The PDK used here is IHP SG13G2 with a modified .lib file: the timing, capacitance and power values were changed, while the .lef, .gds and wire RC files are unchanged. All results below are for the modified .lib, and differ from what the original PDK gives.

## config.mk

```make
export PLATFORM = ihp-sg13g2
export DESIGN_NAME = ring_client_arbiter
export DESIGN_NICKNAME = d
export VERILOG_FILES = /design/src/rtl/ring_client_arbiter.sv
export SDC_FILE = /design/constraint.sdc
export NUM_CORES = 1
export LEC_CHECK = 0
export BUFFER_PORTS_ARGS = -buffer_cell sg13g2_buf_2
export CELL_PAD_IN_SITES_DETAIL_PLACEMENT = 1
export CELL_PAD_IN_SITES_GLOBAL_PLACEMENT = 1
export CORE_MARGIN = 18
export CORE_UTILIZATION = 35
export CTS_CLUSTER_SIZE = 6
export DETAILED_ROUTE_END_ITERATION = 8
export LIB_FILES = /design/modified/sg13g2_stdcell_typ_1p20V_25C.lib
export PLACE_DENSITY = 0.89
export RECOVER_POWER = 50
export SKIP_LAST_GASP = 1
export SLEW_MARGIN = 10
export SYNTH_ARGS = -nofsm -noshare
export SYNTH_HDL_FRONTEND = slang
export SYNTH_SLANG_ARGS = --single-unit
```

## constraint.sdc

```tcl
create_clock -name clk -period 2.9 [get_ports clk]
set_clock_uncertainty 0.15 [all_clocks]
set_input_delay 0.58 -clock clk [delete_from_list [all_inputs] [get_ports clk]]
set_output_delay 0.58 -clock clk [all_outputs]
set_load 0.02 [all_outputs]
```

## src/rtl/ring_client_arbiter.sv

```systemverilog
// ring_client_arbiter: round-robin tagged TX toward one ring node, tag-steered RX back to N requesters
module ring_client_arbiter #(
  parameter int WIDTH = 16,
  parameter int N = 4,
  parameter int TAGBITS = 2,
  parameter int TAGLSB = 8
) (
  input  logic               clk,
  input  logic               rst,
  input  logic [N-1:0]       req_valid,
  input  logic [N*WIDTH-1:0] req_data,
  output logic [N-1:0]       req_grant,
  output logic [WIDTH-1:0]   node_txdata,
  output logic               node_txvalid,
  input  logic               node_txready,
  input  logic [WIDTH-1:0]   node_rxdata,
  input  logic               node_rxvalid,
  output logic               node_rxack,
  output logic [N-1:0]       rsp_valid,
  output logic [WIDTH-1:0]   rsp_data,
  input  logic [N-1:0]       rsp_ready,
  output logic [7:0]         drop_count
);
  typedef enum logic {IDLE, HOLD} state_t;
  state_t state;
  logic [TAGBITS-1:0] ptr, sel, gidx, rxtag;
  logic [2*N-1:0] rot;
  logic [WIDTH-1:0] txw;
  logic found;
  // rotating the doubled request vector puts ptr at bit 0, so the search uses constant indices
  always_comb begin
    rot = {req_valid, req_valid} >> ptr;
    found = 1'b0;
    gidx = '0;
    for (int k = 0; k < N; k++)
      if (!found && rot[k]) begin
        found = 1'b1;
        gidx = TAGBITS'((int'(ptr) + k) % N);
      end
    txw = '0;
    for (int i = 0; i < N; i++)
      if (int'(gidx) == i) txw = req_data[i*WIDTH +: WIDTH];
    txw[TAGLSB +: TAGBITS] = gidx;
    req_grant = (!rst && state == IDLE && found) ? N'(1) << gidx : '0;
    rxtag = node_rxdata[TAGLSB +: TAGBITS];
  end
  always_ff @(posedge clk or posedge rst)
    if (rst) begin
      state <= IDLE;
      ptr <= '0;
      sel <= '0;
      node_txvalid <= 1'b0;
      node_txdata <= '0;
    end else if (state == IDLE) begin
      if (found) begin
        node_txdata <= txw;
        node_txvalid <= 1'b1;
        sel <= gidx;
        state <= HOLD;
      end
    end else if (node_txready) begin
      node_txvalid <= 1'b0;
      ptr <= TAGBITS'((int'(sel) + 1) % N);
      state <= IDLE;
    end
  // the ack pulse itself marks the capture edge, so it can never repeat back to back
  always_ff @(posedge clk or posedge rst)
    if (rst) begin
      node_rxack <= 1'b0;
      rsp_valid <= '0;
      rsp_data <= '0;
      drop_count <= '0;
    end else begin
      node_rxack <= !node_rxack && rsp_valid == '0 && node_rxvalid;
      if (node_rxack) begin
        if (int'(rxtag) < N) begin
          rsp_valid <= N'(1) << rxtag;
          rsp_data <= node_rxdata;
        end else if (drop_count != 8'hFF) drop_count <= drop_count + 8'd1;
      end else if ((rsp_valid & rsp_ready) != '0) rsp_valid <= '0;
    end
endmodule

```

## ihp-sg13g2_excerpts/config.mk

```make
# Excerpt of ihp-sg13g2/config.mk
# A value set with ?= is a default, which the design's own settings replace.
export DONT_USE_CELLS += \
sg13g2_lgcp_1 \
sg13g2_sighold \
sg13g2_slgcp_1 \
sg13g2_dfrbp_2
export CORE_MARGIN ?= 17.5
export PLACE_DENSITY ?= 0.65
export MIN_ROUTING_LAYER    ?= Metal2
export MAX_ROUTING_LAYER    ?= Metal5
```

## ihp-sg13g2_excerpts/tech.lef

```lef
# Excerpt of ihp-sg13g2/lef/sg13g2_tech.lef
LAYER Metal1
  TYPE ROUTING ;
  DIRECTION HORIZONTAL ;
  PITCH 0.42 ;
  WIDTH 0.16 ;
END Metal1
LAYER Metal2
  TYPE ROUTING ;
  DIRECTION VERTICAL ;
  PITCH 0.48 ;
  WIDTH 0.20 ;
END Metal2
LAYER Metal3
  TYPE ROUTING ;
  DIRECTION HORIZONTAL ;
  PITCH 0.42 ;
  WIDTH 0.20 ;
END Metal3
LAYER Metal4
  TYPE ROUTING ;
  DIRECTION VERTICAL ;
  PITCH 0.48 ;
  WIDTH 0.20 ;
END Metal4
LAYER Metal5
  TYPE ROUTING ;
  DIRECTION HORIZONTAL ;
  PITCH 0.42 ;
  WIDTH 0.20 ;
END Metal5
# Excerpt of ihp-sg13g2/lef/sg13g2_stdcell.lef
SITE CoreSite
  CLASS CORE ;
  SIZE 0.48 BY 3.78 ;
END CoreSite
```

## ihp-sg13g2_excerpts/setRC.tcl

```tcl
# Excerpt of ihp-sg13g2/setRC.tcl
# Resistance in kohm and capacitance in pF, per um of wire. Final timing uses extracted values instead.
set_layer_rc -layer Metal2 -resistance 2.53519E-03 -capacitance 1.69121E-04
set_layer_rc -layer Metal3 -resistance 1.54329E-03 -capacitance 1.82832E-04
set_layer_rc -layer Metal4 -resistance 6.31424E-04 -capacitance 1.66454E-04
set_layer_rc -layer Metal5 -resistance 6.84051E-04 -capacitance 8.57431E-05
set_wire_rc -signal -resistance 2.07259E-03 -capacitance 1.73072E-04
set_wire_rc -clock -resistance 2.48603E-03 -capacitance 1.44812E-04
```

## ihp-sg13g2_excerpts/modified/cells.lib

```liberty
/* modified .lib (not the original values) */
/* An excerpt, not the whole library; the values are the modified ones that the flow read. It holds,
   for a selection of cell families, the type with the most total area after synthesis of the first
   run. Some cells of the worst setup path after layout of the first run are included. Delay tables
   are given for some arcs of that path, cut to the rows and columns near its slews and loads. The
   other tables are samples, cut to their first index points. Other cells, attributes and tables are
   omitted. */
/* /design/modified/sg13g2_stdcell_typ_1p20V_25C.lib (modified) */
library (sg13g2_stdcell_typ_1p20V_25C) {
  delay_model : table_lookup;
  capacitive_load_unit (1,pf);
  leakage_power_unit : "1pW";
  time_unit : "1ns";
  voltage_unit : "1V";
  nom_voltage : 1.2;
  power_lut_template (POWER_7x7ds1) {
    variable_1 : input_transition_time;
    variable_2 : total_output_net_capacitance;
  }
  lu_table_template (TIMING_DELAY_7x7ds1) {
    variable_1 : input_net_transition;
    variable_2 : total_output_net_capacitance;
  }
  power_lut_template (passive_POWER_7x1ds1) {
    variable_1 : input_transition_time;
  }
  cell (sg13g2_a21oi_1) {
    area : 9.072;
    cell_leakage_power : 154.544;
    pin (Y) {
      direction : "output";
      function : "!((A1*A2)+B1)";
      timing () {
        related_pin : "A2";
        timing_sense : negative_unate;
        timing_type : combinational;
        cell_rise (TIMING_DELAY_7x7ds1) {
          index_1 ("0.0186, 0.0966");
          index_2 ("0.001, 0.0234");
          values ( \
            "0.106594, 0.361715", \
            "0.161262, 0.426096" \
          );
        }
      }
      internal_power () {
        related_pin : "B1";
        rise_power (POWER_7x7ds1) {
          index_1 ("0.0186, 0.0966, 0.174");
          index_2 ("0.001, 0.0234, 0.039");
          values ( \
            "0.00213864, 0.00256534, 0.00252598", \
            "0.00208195, 0.00232801, 0.00237381", \
            "0.00222881, 0.00225501, 0.00231175" \
          );
        }
      }
    }
    pin (A1) {
      direction : "input";
      capacitance : 0.00289336;
    }
    pin (A2) {
      direction : "input";
      capacitance : 0.00292751;
    }
    pin (B1) {
      direction : "input";
      capacitance : 0.00276316;
    }
  }
  cell (sg13g2_and2_1) {
    area : 9.072;
    cell_leakage_power : 222.928;
    pin (X) {
      direction : "output";
      function : "(A*B)";
      timing () {
        related_pin : "A";
        timing_sense : positive_unate;
        timing_type : combinational;
        cell_rise (TIMING_DELAY_7x7ds1) {
          index_1 ("0.0186, 0.0966");
          index_2 ("0.001, 0.0234, 0.039");
          values ( \
            "0.0822089, 0.167502, 0.221693", \
            "0.122124, 0.208624, 0.262721" \
          );
        }
      }
    }
    pin (A) {
      direction : "input";
      capacitance : 0.00254256;
    }
    pin (B) {
      direction : "input";
      capacitance : 0.00253612;
    }
  }
  cell (sg13g2_buf_2) {
    area : 9.072;
    pin (X) {
      direction : "output";
      function : "A";
      timing () {
        related_pin : "A";
        timing_sense : positive_unate;
        timing_type : combinational;
        cell_fall (TIMING_DELAY_7x7ds1) {
          index_1 ("0.0186, 0.0966");
          index_2 ("0.001, 0.0468, 0.078");
          values ( \
            "0.0647106, 0.129922, 0.167168", \
            "0.103168, 0.169758, 0.207094" \
          );
        }
      }
    }
    pin (A) {
      direction : "input";
      capacitance : 0.00293357;
    }
  }
  cell (sg13g2_buf_4) {
    area : 14.5152;
    cell_leakage_power : 425.066;
    pin (X) {
      direction : "output";
      function : "A";
    }
    pin (A) {
      direction : "input";
      capacitance : 0.00414641;
    }
  }
  cell (sg13g2_dfrbpq_1) {
    area : 48.9888;
    cell_leakage_power : 735.143;
    pin (Q) {
      direction : "output";
      function : "IQ";
      timing () {
        related_pin : "CLK";
        timing_sense : non_unate;
        timing_type : rising_edge;
        cell_rise (TIMING_DELAY_7x7ds1) {
          index_1 ("0.0186, 0.0966, 0.174");
          index_2 ("0.001, 0.0234, 0.039");
          values ( \
            "0.268857, 0.381076, 0.45558", \
            "0.333479, 0.446687, 0.52139", \
            "0.377629, 0.49063, 0.565314" \
          );
        }
      }
    }
    pin (CLK) {
      direction : "input";
      capacitance : 0.00329592;
      internal_power () {
        rise_power (passive_POWER_7x1ds1) {
          index_1 ("0.0186, 0.0966");
          values ( \
            "0.010384, 0.0100209" \
          );
        }
      }
    }
    pin (D) {
      direction : "input";
      capacitance : 0.00168935;
    }
    pin (RESET_B) {
      direction : "input";
      capacitance : 0.00605313;
    }
    ff (IQ,IQN) {
      clear : "RESET_B'";
      clocked_on : "CLK";
      next_state : "D";
    }
  }
  cell (sg13g2_inv_1) {
    area : 5.4432;
    cell_leakage_power : 145.537;
    pin (Y) {
      direction : "output";
      function : "!(A)";
      timing () {
        related_pin : "A";
        timing_sense : negative_unate;
        timing_type : combinational;
        cell_rise (TIMING_DELAY_7x7ds1) {
          index_1 ("0.0186, 0.0966, 0.174");
          index_2 ("0.001, 0.0234, 0.039");
          values ( \
            "0.0220042, 0.0908397, 0.137107", \
            "0.0426217, 0.136296, 0.184406", \
            "0.0529215, 0.172302, 0.226024" \
          );
        }
      }
    }
    pin (A) {
      direction : "input";
      capacitance : 0.00349829;
    }
  }
  cell (sg13g2_mux2_1) {
    area : 18.144;
    cell_leakage_power : 280.826;
    pin (X) {
      direction : "output";
      function : "(!S*A0)+(S*A1)";
      timing () {
        related_pin : "A0";
        timing_sense : positive_unate;
        timing_type : combinational;
        cell_rise (TIMING_DELAY_7x7ds1) {
          index_1 ("0.0186, 0.0966, 0.174");
          index_2 ("0.001, 0.0234, 0.039");
          values ( \
            "0.101869, 0.192928, 0.250164", \
            "0.147661, 0.239148, 0.296509", \
            "0.178822, 0.271461, 0.329006" \
          );
        }
      }
      internal_power () {
        related_pin : "S";
        rise_power (POWER_7x7ds1) {
          index_1 ("0.0186, 0.0966");
          index_2 ("0.001, 0.0234");
          values ( \
            "0.00726142, 0.0075659", \
            "0.00718834, 0.00747738" \
          );
        }
      }
    }
    pin (A0) {
      direction : "input";
      capacitance : 0.00283616;
    }
    pin (A1) {
      direction : "input";
      capacitance : 0.0029423;
    }
    pin (S) {
      direction : "input";
      capacitance : 0.00515132;
    }
  }
  cell (sg13g2_nand2b_1) {
    area : 9.072;
    cell_leakage_power : 208.361;
    pin (Y) {
      direction : "output";
      function : "!(!A_N*B)";
      timing () {
        related_pin : "A_N";
        timing_sense : positive_unate;
        timing_type : combinational;
        cell_rise (TIMING_DELAY_7x7ds1) {
          index_1 ("0.0186, 0.0966, 0.174");
          index_2 ("0.001, 0.0234");
          values ( \
            "0.0541735, 0.122266", \
            "0.0888587, 0.157544", \
            "0.110734, 0.180048" \
          );
        }
      }
    }
    pin (A_N) {
      direction : "input";
      capacitance : 0.00248882;
    }
    pin (B) {
      direction : "input";
      capacitance : 0.00335816;
    }
  }
  cell (sg13g2_nor2_1) {
    area : 7.2576;
    cell_leakage_power : 159.213;
    pin (Y) {
      direction : "output";
      function : "!(A+B)";
      timing () {
        related_pin : "B";
        timing_sense : negative_unate;
        timing_type : combinational;
        cell_fall (TIMING_DELAY_7x7ds1) {
          index_1 ("0.3294, 0.6408, 1.263");
          index_2 ("0.001, 0.0234, 0.039");
          values ( \
            "0.0750674, 0.224059, 0.285914", \
            "0.0951828, 0.306056, 0.390303", \
            "0.118832, 0.419003, 0.540068" \
          );
        }
      }
    }
    pin (A) {
      direction : "input";
      capacitance : 0.00340556;
    }
    pin (B) {
      direction : "input";
      capacitance : 0.00326935;
    }
  }
  cell (sg13g2_nor3_1) {
    area : 9.072;
    pin (Y) {
      direction : "output";
      function : "!(A+B+C)";
      timing () {
        related_pin : "C";
        timing_sense : negative_unate;
        timing_type : combinational;
        cell_rise (TIMING_DELAY_7x7ds1) {
          index_1 ("0.0186, 0.0966, 0.174");
          index_2 ("0.001, 0.0234");
          values ( \
            "0.0599173, 0.278934", \
            "0.0871215, 0.310999", \
            "0.105073, 0.344055" \
          );
        }
      }
    }
    pin (A) {
      direction : "input";
      capacitance : 0.0033723;
    }
    pin (B) {
      direction : "input";
      capacitance : 0.00338493;
    }
    pin (C) {
      direction : "input";
      capacitance : 0.00324661;
    }
  }
  cell (sg13g2_o21ai_1) {
    area : 9.072;
    cell_leakage_power : 259.612;
    pin (Y) {
      direction : "output";
      function : "!((A1+A2)*B1)";
      timing () {
        related_pin : "A1";
        timing_sense : negative_unate;
        timing_type : combinational;
        cell_rise (TIMING_DELAY_7x7ds1) {
          index_1 ("0.0186, 0.0966");
          index_2 ("0.001, 0.0234");
          values ( \
            "0.132346, 0.442781", \
            "0.18879, 0.506943" \
          );
        }
      }
    }
    pin (A1) {
      direction : "input";
      capacitance : 0.00418072;
    }
    pin (A2) {
      direction : "input";
      capacitance : 0.00414234;
    }
    pin (B1) {
      direction : "input";
      capacitance : 0.00397994;
    }
  }
  cell (sg13g2_or2_1) {
    area : 9.072;
    cell_leakage_power : 195.321;
    pin (X) {
      direction : "output";
      function : "(A+B)";
    }
    pin (A) {
      direction : "input";
      capacitance : 0.00281437;
    }
    pin (B) {
      direction : "input";
      capacitance : 0.00261872;
    }
  }
  cell (sg13g2_or2_2) {
    area : 10.8864;
    pin (X) {
      direction : "output";
      function : "(A+B)";
      timing () {
        related_pin : "A";
        timing_sense : positive_unate;
        timing_type : combinational;
        cell_fall (TIMING_DELAY_7x7ds1) {
          index_1 ("0.0966, 0.174, 0.3294");
          index_2 ("0.001, 0.0468");
          values ( \
            "0.303962, 0.462694", \
            "0.351571, 0.512472", \
            "0.426554, 0.594753" \
          );
        }
      }
    }
    pin (A) {
      direction : "input";
      capacitance : 0.00279994;
    }
    pin (B) {
      direction : "input";
      capacitance : 0.00260334;
    }
  }
  cell (sg13g2_tielo) {
    area : 7.2576;
    cell_leakage_power : 89.6644;
    pin (L_LO) {
      direction : "output";
      function : "0";
    }
  }
  cell (sg13g2_xor2_1) {
    area : 14.5152;
    cell_leakage_power : 393.66;
    pin (X) {
      direction : "output";
      function : "(A^B)";
      timing () {
        related_pin : "A";
        timing_sense : non_unate;
        timing_type : combinational;
        cell_rise (TIMING_DELAY_7x7ds1) {
          index_1 ("0.0186, 0.0966");
          index_2 ("0.001, 0.0234");
          values ( \
            "0.071646, 0.232614", \
            "0.106554, 0.272996" \
          );
        }
      }
    }
    pin (A) {
      direction : "input";
      capacitance : 0.00551546;
    }
    pin (B) {
      direction : "input";
      capacitance : 0.00493019;
    }
  }
}
```

(results with the modified .lib)
Cells and area after synthesis of the first run, for the excerpt's cell types
{"cell": "dfrbpq_1", "n": 41, "area_um2": 2008.5}
{"cell": "mux2_1", "n": 29, "area_um2": 526.2}
{"cell": "a21oi_1", "n": 38, "area_um2": 344.7}
{"cell": "nor2_1", "n": 25, "area_um2": 181.4}
{"cell": "nand2b_1", "n": 16, "area_um2": 145.2}
{"cell": "o21ai_1", "n": 13, "area_um2": 117.9}
{"cell": "buf_4", "n": 6, "area_um2": 87.1}
{"cell": "buf_2", "n": 5, "area_um2": 45.4}
{"cell": "inv_1", "n": 8, "area_um2": 43.5}
{"cell": "nor3_1", "n": 4, "area_um2": 36.3}
{"cell": "or2_1", "n": 4, "area_um2": 36.3}
{"cell": "and2_1", "n": 2, "area_um2": 18.1}
{"cell": "xor2_1", "n": 1, "area_um2": 14.5}
{"cell": "or2_2", "n": 1, "area_um2": 10.9}
{"cell": "tielo", "n": 1, "area_um2": 7.3}
{"cell": "types not in the excerpt (12)", "n": 69, "area_um2": 709.3}
{"cell": "all cells", "n": 263, "area_um2": 4332.6}

Cell delays on the worst setup path of the routed design of the first run
With extracted wires. A load is pins plus wire; the timer also models wire resistance, so a delay can differ from the table's value at that load.
{"block": "layout_launch", "path_type": "input-to-output", "input_arrival_ns": 0.5800}
{"cell": "buf_2", "arc": "A->X", "edge_in_out": "fall->fall", "input_wire_delay_ns": 0.0001, "in_slew_ns": 0.0002, "fanout": 4, "load_cap_pF": 0.0189, "arc_delay_ns": 0.0808, "t_out_ns": 0.6609}
{"cell": "buf_1", "arc": "A->X", "edge_in_out": "fall->fall", "input_wire_delay_ns": 0.0001, "in_slew_ns": 0.0426, "fanout": 7, "load_cap_pF": 0.0340, "arc_delay_ns": 0.1503, "t_out_ns": 0.8113}
{"cell": "or2_2", "arc": "A->X", "edge_in_out": "fall->fall", "input_wire_delay_ns": 0.0005, "in_slew_ns": 0.1172, "fanout": 1, "load_cap_pF": 0.0040, "arc_delay_ns": 0.3270, "t_out_ns": 1.1388}
{"cell": "a21oi_1", "arc": "A2->Y", "edge_in_out": "fall->rise", "input_wire_delay_ns": 0.0000, "in_slew_ns": 0.0710, "fanout": 4, "load_cap_pF": 0.0209, "arc_delay_ns": 0.3758, "t_out_ns": 1.5146}
{"cell": "nor2_1", "arc": "B->Y", "edge_in_out": "rise->fall", "input_wire_delay_ns": 0.0003, "in_slew_ns": 0.3813, "fanout": 1, "load_cap_pF": 0.0064, "arc_delay_ns": 0.1165, "t_out_ns": 1.6314}
{"cell": "nor3_1", "arc": "C->Y", "edge_in_out": "fall->rise", "input_wire_delay_ns": 0.0001, "in_slew_ns": 0.0891, "fanout": 1, "load_cap_pF": 0.0045, "arc_delay_ns": 0.1191, "t_out_ns": 1.7506}
{"cell": "buf_2", "arc": "A->X", "edge_in_out": "rise->rise", "input_wire_delay_ns": 0.0000, "in_slew_ns": 0.1127, "fanout": 1, "load_cap_pF": 0.0242, "arc_delay_ns": 0.1427, "t_out_ns": 1.8934}
{"block": "layout_path_end", "arrival_ns": 1.8937, "required_ns": 2.1700, "path_slack_ns": 0.2763}

(results with the modified .lib)
==> impl_metrics.csv, run 1 <==
group,metric,value,unit
run_status,outcome,"finished, final reports clean",
synth,syn_inst,263,
global_routing,grt_pass1_wl,18500,um
clock_network,post_cts_hold_buffer_count,0,
synth,synth_compound_area_share,16.75,%
setup_path,cp_max_fo,7,
sta,drv_slew,0,
setup_path,cpMostUsedCell,"buf_2",
setup_path,end_kind,"output port",
clock_network,post_cts_resize_count,0,
synth,yosysTopAreaCellShare,46.36,%
setup_path,worstSetupStartpoint,"req_valid[0]",
die,die_area,0.02169,sq mm
sta,hold_viol,0,
sta,fin_setup_tns,0,ps
setup_path,worstPathArrival,1890,ps
synth,synthXorXnorAreaFrac,0.3350,%
die,tap-cell-count,0,
sta,drv_fanout,0,
synth,synth_comb_area_leader,"simple AND/OR/NAND/NOR gates",
sta,setup_slack,276.3,ps
die,start_util,35.65,%
die,rows,29,
clock_network,tritoncts,"done",
place,detailed_place_hpwl,10330,um
setup_path,cp.required,2170,ps
place,place.gp.congestion,0.5670,
synth,synth_common_cells,"dfrbpq_1 (41), a21oi_1 (38), mux2_1 (29)",
route,wl_per_cell,29.34,um
die,die_x,147.3,um
power,p_leak,609.1,nW
route,drtIter0Drc,121,
sta,fin_crit_sh,90.47,%
global_routing,grt_overflow,0,
route,antenna_left,0,
place,post-place-ws,173.7,ps
sta,setup_viol,0,
synth,synth_flop_cell,"dfrbpq_1",
sta,period_needed,2624,ps
die,core_area,0.01215,sq mm
setup_path,critPathCapture,"req_grant[2]",
cells_and_area,finalNetCount,505,
job,maxCapViolations,0,
cells_and_area,drive_gt1_share,23.92,%
route,vias,2315,
setup_path,r2r_cells,8,
setup_path,r2r-start,"ptr[1]$_DFFE_PP0P_",
cells_and_area,syn2layout_area_growth,28.81,%
synth,synth_area_leaders,"dfrbpq_1 (46%), mux2_1 (12%), a21oi_1 (8.0%)",
setup_path,path_class,"in2out",
cells_and_area,num_antenna_cells,0,
synth,yosys.area.top_type,"dfrbpq_1",
clock_network,clock-sinks,41,
die,num_io_pins,142,
synth,synth_area,0.004333,sq mm
route,routed_wl,12270,um
setup_path,slowest_stage,"a21oi_1",
synth,ys_ff_latch,41,
synth,yosys.area_share.simple,16.83,%
worst_hold_path,hold_path_class,"reg2reg",
clock_network,cts_buffer_depth,2,
worst_hold_path,min_path_cells,1,
sta,rsz0062_at_grt,"no",
synth,yosysSeqAreaShare,46.36,%
synth,yosysMostFrequentCell,"dfrbpq_1",
synth,yosysWarnings,1,
place,io_buffer_count,125,
route,via_per_inst,5.538,
clock_network,cts.clk_slew.worst_paths,50,ps
clock_network,cts_made_buffers,9,
cells_and_area,utilization,45.92,%
sta,max_freq,381.1,MHz
clock_network,clk_latency,250,ps
global_routing,grt_max_degree,9,
setup_path,regToRegEndpoint,"node_txdata[7]$_DFFE_PP0P_",
die,die_y,147.3,um
clock_network,cts_setup_buffers,0,
setup_path,max_stage_delay,380,ps
setup_path,startpoint_type,"input pin",
power,ir_drop,0.003505,V
synth,synth.distinct_cells,27,
clock_network,cts-root-buf,"buf_4",
global_routing,grt_pass1_vias,2585,
global_routing,antenna_found_initial,0,
global_routing,grt_usage,7.746,%
power,p_per_area,387.6,mW/mm^2
route,drc,0,
synth,synth.avg_cell_area,16.47,sq um
worst_hold_path,hp-start,"rsp_data[10]$_DFFE_PP0P_",
setup_path,path_cells,"buf_2 -> buf_1 -> or2_2 -> a21oi_1 -> nor2_1 -> nor3_1 -> buf_2",
clock_network,h-tree-depth,3,
route,dr.pass1.iters,4,
setup_path,reg2reg_slack,530,ps
sta,whs,379.5,ps
sta,tightest_slew,420.1,ps
power,p_total,2.163,mW
sta,max_slew_margin,83.25,%
synth,synth.area.mux_share,12.61,%
==> worst min path at each step <==
stage | slack, ps | end
floorplan | 410 | ptr[0]$_DFFE_PP0P_
global placement | 360 | rsp_data[6]$_DFFE_PP0P_
detailed placement | 360 | rsp_data[4]$_DFFE_PP0P_
CTS | 390 | rsp_data[10]$_DFFE_PP0P_
global route | 400 | rsp_data[1]$_DFFE_PP0P_
finish | 380 | rsp_data[10]$_DFFE_PP0P_
==> metrics by stage <==
step	instances	instance area, sq um
finish	418	5581
global route	418	5581
CTS	418	5650
detailed placement	402	5481
global placement	402	5481
floorplan	270	4384
==> kinds of logic after synthesis <==
family          Yosys count
simple gates             87
compound gates           72
flops                    41
buf+inv                  31
mux                      30
xor+xnor                  1
other cells               1
==> metal layers <==
layer   track usage, %  wire length (um)  share of wire, %
Metal5               0                 0                 0
Metal3           11.64              5186                42
Metal2           20.42              6944                57
Metal4               0               135               1.1
==> power by group <==
group	internal [mW]	switching [mW]
clock network	0.102	0.148
registers	1.01	0.102
logic	0.329	0.468
total	1.44	0.718
==> layout by cell type (no fill, tap or decap), drive strengths merged, types with 13 or more instances in the layout <==
cell and instances:
mux2 30, dfrbpq 41, a21oi 38, a21o 15, nor2b 15, inv 15
nand2b 16, buf 164, o21ai 13, nor2 25, nand2 15
==> area by class of cell <==
type / count / area [sq um]
clock inverters: 7 / 38.10
clock buffers: 9 / 130.6
tie cells: 8 / 58.06
inverters: 8 / 43.55
multi-input cells: 190 / 2016
flip-flops and latches: 41 / 2009
repair buffers: 155 / 1286
fillers: 891 / 6574
==> flip-flops by register name (all words and copies together) (netlist names) <==
register      flops
state             1
rsp_data         16
node_txdata      16
rsp_valid         4
node_txvalid      1
node_rxack        1
ptr               2
==> critical path: cells and delay by family <==
family,cells,cell delay [ps]
AND/OR/NAND/NOR,3,570
AO/OA/AOI/OAI,1,380
buffers and inverters,3,370
(Power assumes the default switching activity.)
==> run 2, diff against run 1 <==
- CAP_MARGIN: unset -> 20
- HOLD_SLACK_MARGIN: unset -> 0.15
- REMOVE_ABC_BUFFERS: unset -> 1
(results with the modified .lib)
==> impl_metrics.csv, run 2 (synthesis results as in run 1) <==
group,metric,value,unit
run_status,outcome,"finished, final reports clean",
setup_path,max_stage_delay,370,ps
sta,rsz0062_at_grt,"no",
clock_network,h-tree-depth,3,
place,post-place-ws,158.7,ps
global_routing,grt_overflow,0,
clock_network,cts-root-buf,"buf_4",
global_routing,grt_usage,7.588,%
setup_path,end_kind,"output port",
setup_path,startpoint_type,"input pin",
setup_path,crit_buf_inv,4,
place,place_area,0.005478,sq mm
clock_network,post_cts_resize_count,0,
route,antenna_left,0,
clock_network,cts.clk_slew.worst_paths,50,ps
cells_and_area,layout_commonest_cell,"buf_2",
cells_and_area,design_area,0.005592,sq mm
power,p_per_area,389.0,mW/mm^2
place,detailed_place_hpwl,10220,um
global_routing,grt_max_degree,9,
clock_network,cts_setup_buffers,0,
route,drc,0,
setup_path,path_cells,"buf_1 -> buf_1 -> nor4_1 -> or2_1 -> buf_1 -> nor3_1 -> buf_2",
place,place.gp.congestion,0.5488,
sta,period_needed,2674,ps
sta,drv_slew,0,
sta,setup_slack,226.5,ps
cells_and_area,drive_gt1_share,25.36,%
worst_hold_path,hold_path_class,"reg2reg",
setup_path,worstPathArrival,1940,ps
cells_and_area,finalNetCount,505,
setup_path,cp.required,2170,ps
route,vias,2316,
die,tap-cell-count,0,
setup_path,worstSetupStartpoint,"req_valid[3]",
sta,whs,377.1,ps
cells_and_area,utilization,46.01,%
setup_path,path_class,"in2out",
sta,setup_viol,0,
die,core_area,0.01215,sq mm
die,die_x,147.3,um
clock_network,cts_buffer_depth,2,
setup_path,cp_max_fo,8,
place,place_inst,402,
die,die_area,0.02169,sq mm
worst_hold_path,hp-start,"rsp_data[7]$_DFFE_PP0P_",
sta,fin_crit_sh,92.19,%
die,rows,29,
route,dr.pass1.iters,4,
setup_path,cpMostUsedCell,"buf_1",
cells_and_area,final_cells,418,
job,maxCapViolations,0,
setup_path,r2r-start,"ptr[1]$_DFFE_PP0P_",
cells_and_area,num_antenna_cells,0,
die,die_y,147.3,um
clock_network,clk_latency,250,ps
sta,hold_viol,0,
clock_network,tritoncts,"done",
sta,max_freq,374.0,MHz
sta,tightest_slew,428.9,ps
cells_and_area,final_cell_mix,"buf_2 (95), buf_1 (60), dfrbpq_1 (41), a21oi_1 (38), mux2_1 (29)",
clock_network,cts_made_buffers,9,
route,drtIter0Drc,121,
global_routing,grt_pass1_vias,2513,
route,wl_per_cell,29.28,um
global_routing,antenna_found_initial,0,
die,num_io_pins,142,
cells_and_area,nFillCells,882,
power,p_total,2.175,mW
sta,drv_fanout,0,
cells_and_area,reg.largest.list,"node_txdata x16, rsp_data x16, rsp_valid x4",
sta,fin_setup_tns,0,ps
route,via_per_inst,5.541,
global_routing,grt_pass1_wl,18270,um
power,ir_drop,0.002935,V
place,io_buffer_count,125,
setup_path,cp_top_family,"simple AND/OR/NAND/NOR gates",
die,start_util,35.65,%
clock_network,clock-sinks,41,
route,routed_wl,12240,um
cells_and_area,syn2layout_area_growth,29.06,%
clock_network,post_cts_hold_buffer_count,0,
setup_path,slowest_stage,"or2_1",
sta,max_slew_margin,82.89,%
power,p_leak,605.4,nW
==> run 2: cell count changes in the layout (fill, tap and decap cells not counted) <==
cell | previous run | this run
buf_2 | 89 | 95
buf_1 | 66 | 60
==> run 2: worst reg2reg max path, stage delays in order (launching register included) <==
cell	delay (ps)
dfrbpq_1	380
buf_1	200
nand2_1	110
a21oi_1	210
or3_1	400
buf_1	280
mux2_2	310
a21o_1	220
==> run 2: where the power goes <==
group / switching [mW] / internal [mW] / total (mW)
clock network: 0.155 / 0.103 / 0.258
registers: 0.100 / 1.01 / 1.11
logic: 0.469 / 0.335 / 0.804
total: 0.724 / 1.45 / 2.18
==> run 2: path summary, 6_finish.rpt <==
kind | endpoint | slack, ps | cells past startpoint
max | req_grant[0] | 230 | 7
min | rsp_data[7]$_DFFE_PP0P_ | 380 | 1
max reg2reg | node_txdata[3]$_DFFE_PP0P_ | 440 | 7
min reg2reg | rsp_data[7]$_DFFE_PP0P_ | 380 | 1
max in group asynchronous | rsp_data[1]$_DFFE_PP0P_ | 1210 | 4
min in group asynchronous | node_txdata[15]$_DFFE_PP0P_ | 740 | 2
==> run 2: final cells by class <==
class | count | area, sq um | share of cell area (%)
multi-input combinational | 190 | 2016 | 36.05
timing repair buffer | 155 | 1297 | 23.20
clock inverter | 7 | 38.10 | 0.6814
sequential | 41 | 2009 | 35.92
clock buffer | 9 | 130.6 | 2.336
inverter | 8 | 43.55 | 0.7787
tie | 8 | 58.06 | 1.038
==> run 2: layer usage <==
| metal | vias up | track usage [%] | wire [um] |
|---|---|---|---|
| Metal4 | 0 | 0 | 152 |
| Metal5 | - | 0 | 0 |
| Metal2 | 1068 | 20.72 | 7215 |
| Metal1 | 1217 | - | - |
| Metal3 | 31 | 10.86 | 4873 |
==> run 3, diff against run 2 <==
- RECOVER_POWER: 50 -> unset
(results with the modified .lib)
==> impl_metrics.csv, run 3 (synthesis results as in run 1) <==
group,metric,value,unit
setup_path,reg2reg_slack,440,ps
job,maxCapViolations,0,
clock_network,tritoncts,"done",
worst_hold_path,hold_path_class,"reg2reg",
die,die_area,0.02169,sq mm
setup_path,startpoint_type,"input pin",
setup_path,worstPathArrival,1910,ps
clock_network,cts_setup_buffers,0,
global_routing,grt_max_degree,9,
clock_network,post_cts_hold_buffer_count,0,
route,wl_per_cell,29.23,um
cells_and_area,num_antenna_cells,0,
sta,drv_slew,0,
cells_and_area,drive_gt1_share,32.54,%
global_routing,grt_pass1_vias,2513,
sta,tightest_slew,429.0,ps
cells_and_area,final_cell_mix,"buf_2 (125), dfrbpq_1 (41), a21oi_1 (38), buf_1 (30), mux2_1 (29)",
worst_hold_path,worstHoldEndpoint,"rsp_data[11]$_DFFE_PP0P_",
route,antenna_left,0,
die,rows,29,
setup_path,r2r_cells,7,
die,start_util,35.65,%
place,place.gp.congestion,0.5488,
clock_network,clk_latency,250,ps
cells_and_area,layout_commonest_cell,"buf_2",
sta,setup_viol,0,
power,ir_drop,0.003016,V
setup_path,path_class,"in2out",
sta,max_freq,379.5,MHz
clock_network,cts_buffer_depth,2,
die,tap-cell-count,0,
cells_and_area,reg.largest.list,"node_txdata x16, rsp_data x16, rsp_valid x4",
power,p_per_area,390.7,mW/mm^2
clock_network,cts.clk_slew.worst_paths,50,ps
route,via_per_inst,5.507,
power,p_leak,604.9,nW
cells_and_area,finalNetCount,505,
route,drtIter0Drc,126,
die,num_io_pins,142,
clock_network,cts_made_buffers,9,
route,vias,2302,
die,die_y,147.3,um
cells_and_area,nFillCells,868,
place,detailed_place_hpwl,10220,um
worst_hold_path,min_path_cells,1,
setup_path,regToRegEndpoint,"node_txdata[3]$_DFFE_PP0P_",
cells_and_area,final_cells,418,
route,drc,0,
route,routed_wl,12220,um
setup_path,cp_max_fo,8,
place,io_buffer_count,125,
place,post-place-ws,158.7,ps
global_routing,grt_overflow,0,
setup_path,cp.required,2170,ps
sta,fin_crit_sh,90.87,%
global_routing,grt_pass1_wl,18270,um
place,place_inst,402,
clock_network,h-tree-depth,3,
clock_network,cts-root-buf,"buf_4",
sta,fin_setup_tns,0,ps
route,dr.pass1.iters,4,
sta,drv_fanout,0,
global_routing,grt_usage,7.588,%
die,die_x,147.3,um
cells_and_area,syn2layout_area_growth,30.32,%
sta,max_slew_margin,82.89,%
setup_path,r2r-start,"ptr[1]$_DFFE_PP0P_",
sta,hold_viol,0,
clock_network,clock-sinks,41,
global_routing,antenna_found_initial,0,
run_status,outcome,"finished, final reports clean",
sta,period_needed,2635,ps
die,core_area,0.01215,sq mm
worst_hold_path,hp-start,"rsp_data[11]$_DFFE_PP0P_",
sta,rsz0062_at_grt,"no",
clock_network,post_cts_resize_count,0,
setup_path,end_kind,"output port",
sta,setup_slack,264.6,ps
-- run 3: changes by cell type in the layout (fill, tap and decap cells not counted) --
cell | previous run | this run
buf_2 | 95 | 125
buf_1 | 60 | 30
-- run 3: how the worst max path moves through the flow --
stage / startpoint / to / slack, ps / depth (start not counted)
finish: req_valid[3] / req_grant[0] / 260 / 7
global route: ptr[1]$_DFFE_PP0P_ / req_grant[2] / 140 / 6
CTS: req_valid[3] / req_grant[0] / 280 / 7
detailed placement: req_valid[0] / node_txdata[3]$_DFFE_PP0P_ / 160 / 8
global placement: req_valid[3] / node_txdata[7]$_DFFE_PP0P_ / 280 / 8
floorplan: req_valid[3] / node_txdata[0]$_DFFE_PP0P_ / 130 / 5
-- run 3: layout make-up --
| class | count | area, sq um | share of cell area, % |
|---|---|---|---|
| Tie cell | 8 | 58.06 | 1.028 |
| Sequential cell | 41 | 2009 | 35.57 |
| Clock inverter | 7 | 38.10 | 0.6748 |
| Clock buffer | 9 | 130.6 | 2.314 |
| Multi-Input combinational cell | 190 | 2016 | 35.70 |
| Timing Repair Buffer | 155 | 1352 | 23.94 |
| Inverter | 8 | 43.55 | 0.7712 |
-- run 3: worst max-delay path, cell delays in order --
cell    delay (ps)
buf_2           90
buf_1          150
nor4_1         250
or2_1          370
buf_1          250
nor3_1          90
buf_2          120
-- run 3: where the power goes --
part	switching, mW	total (mW)	internal, mW
Clock	0.155	0.258	0.103
Sequential	0.104	1.12	1.01
Combinational	0.469	0.832	0.363
-- run 3: per-layer routing --
metal   vias up  routed length, um  share of wire (%)  track usage, %
Metal4        0                 74               0.61               0
Metal5        -                  0                  0               0
Metal3       14               4849                 40           10.86
Metal2     1068               7297                 60           20.72
Metal1     1220                  -                  -               -
-- run 3: per-stage QoR --
stage          utilization (%)  hold slack, ps  total power, mW  cell area, sq um
2_1_floorplan                -           414.8            1.629              4126
3_3_place_gp             45.07           358.6            1.933              5478
3_5_place_dp             45.07           357.9            1.970              5478
4_1_cts                  46.45           388.0            2.225              5646
5_1_grt                  46.45           404.5            2.338              5646
6_report                 46.45           381.3            2.206              5646
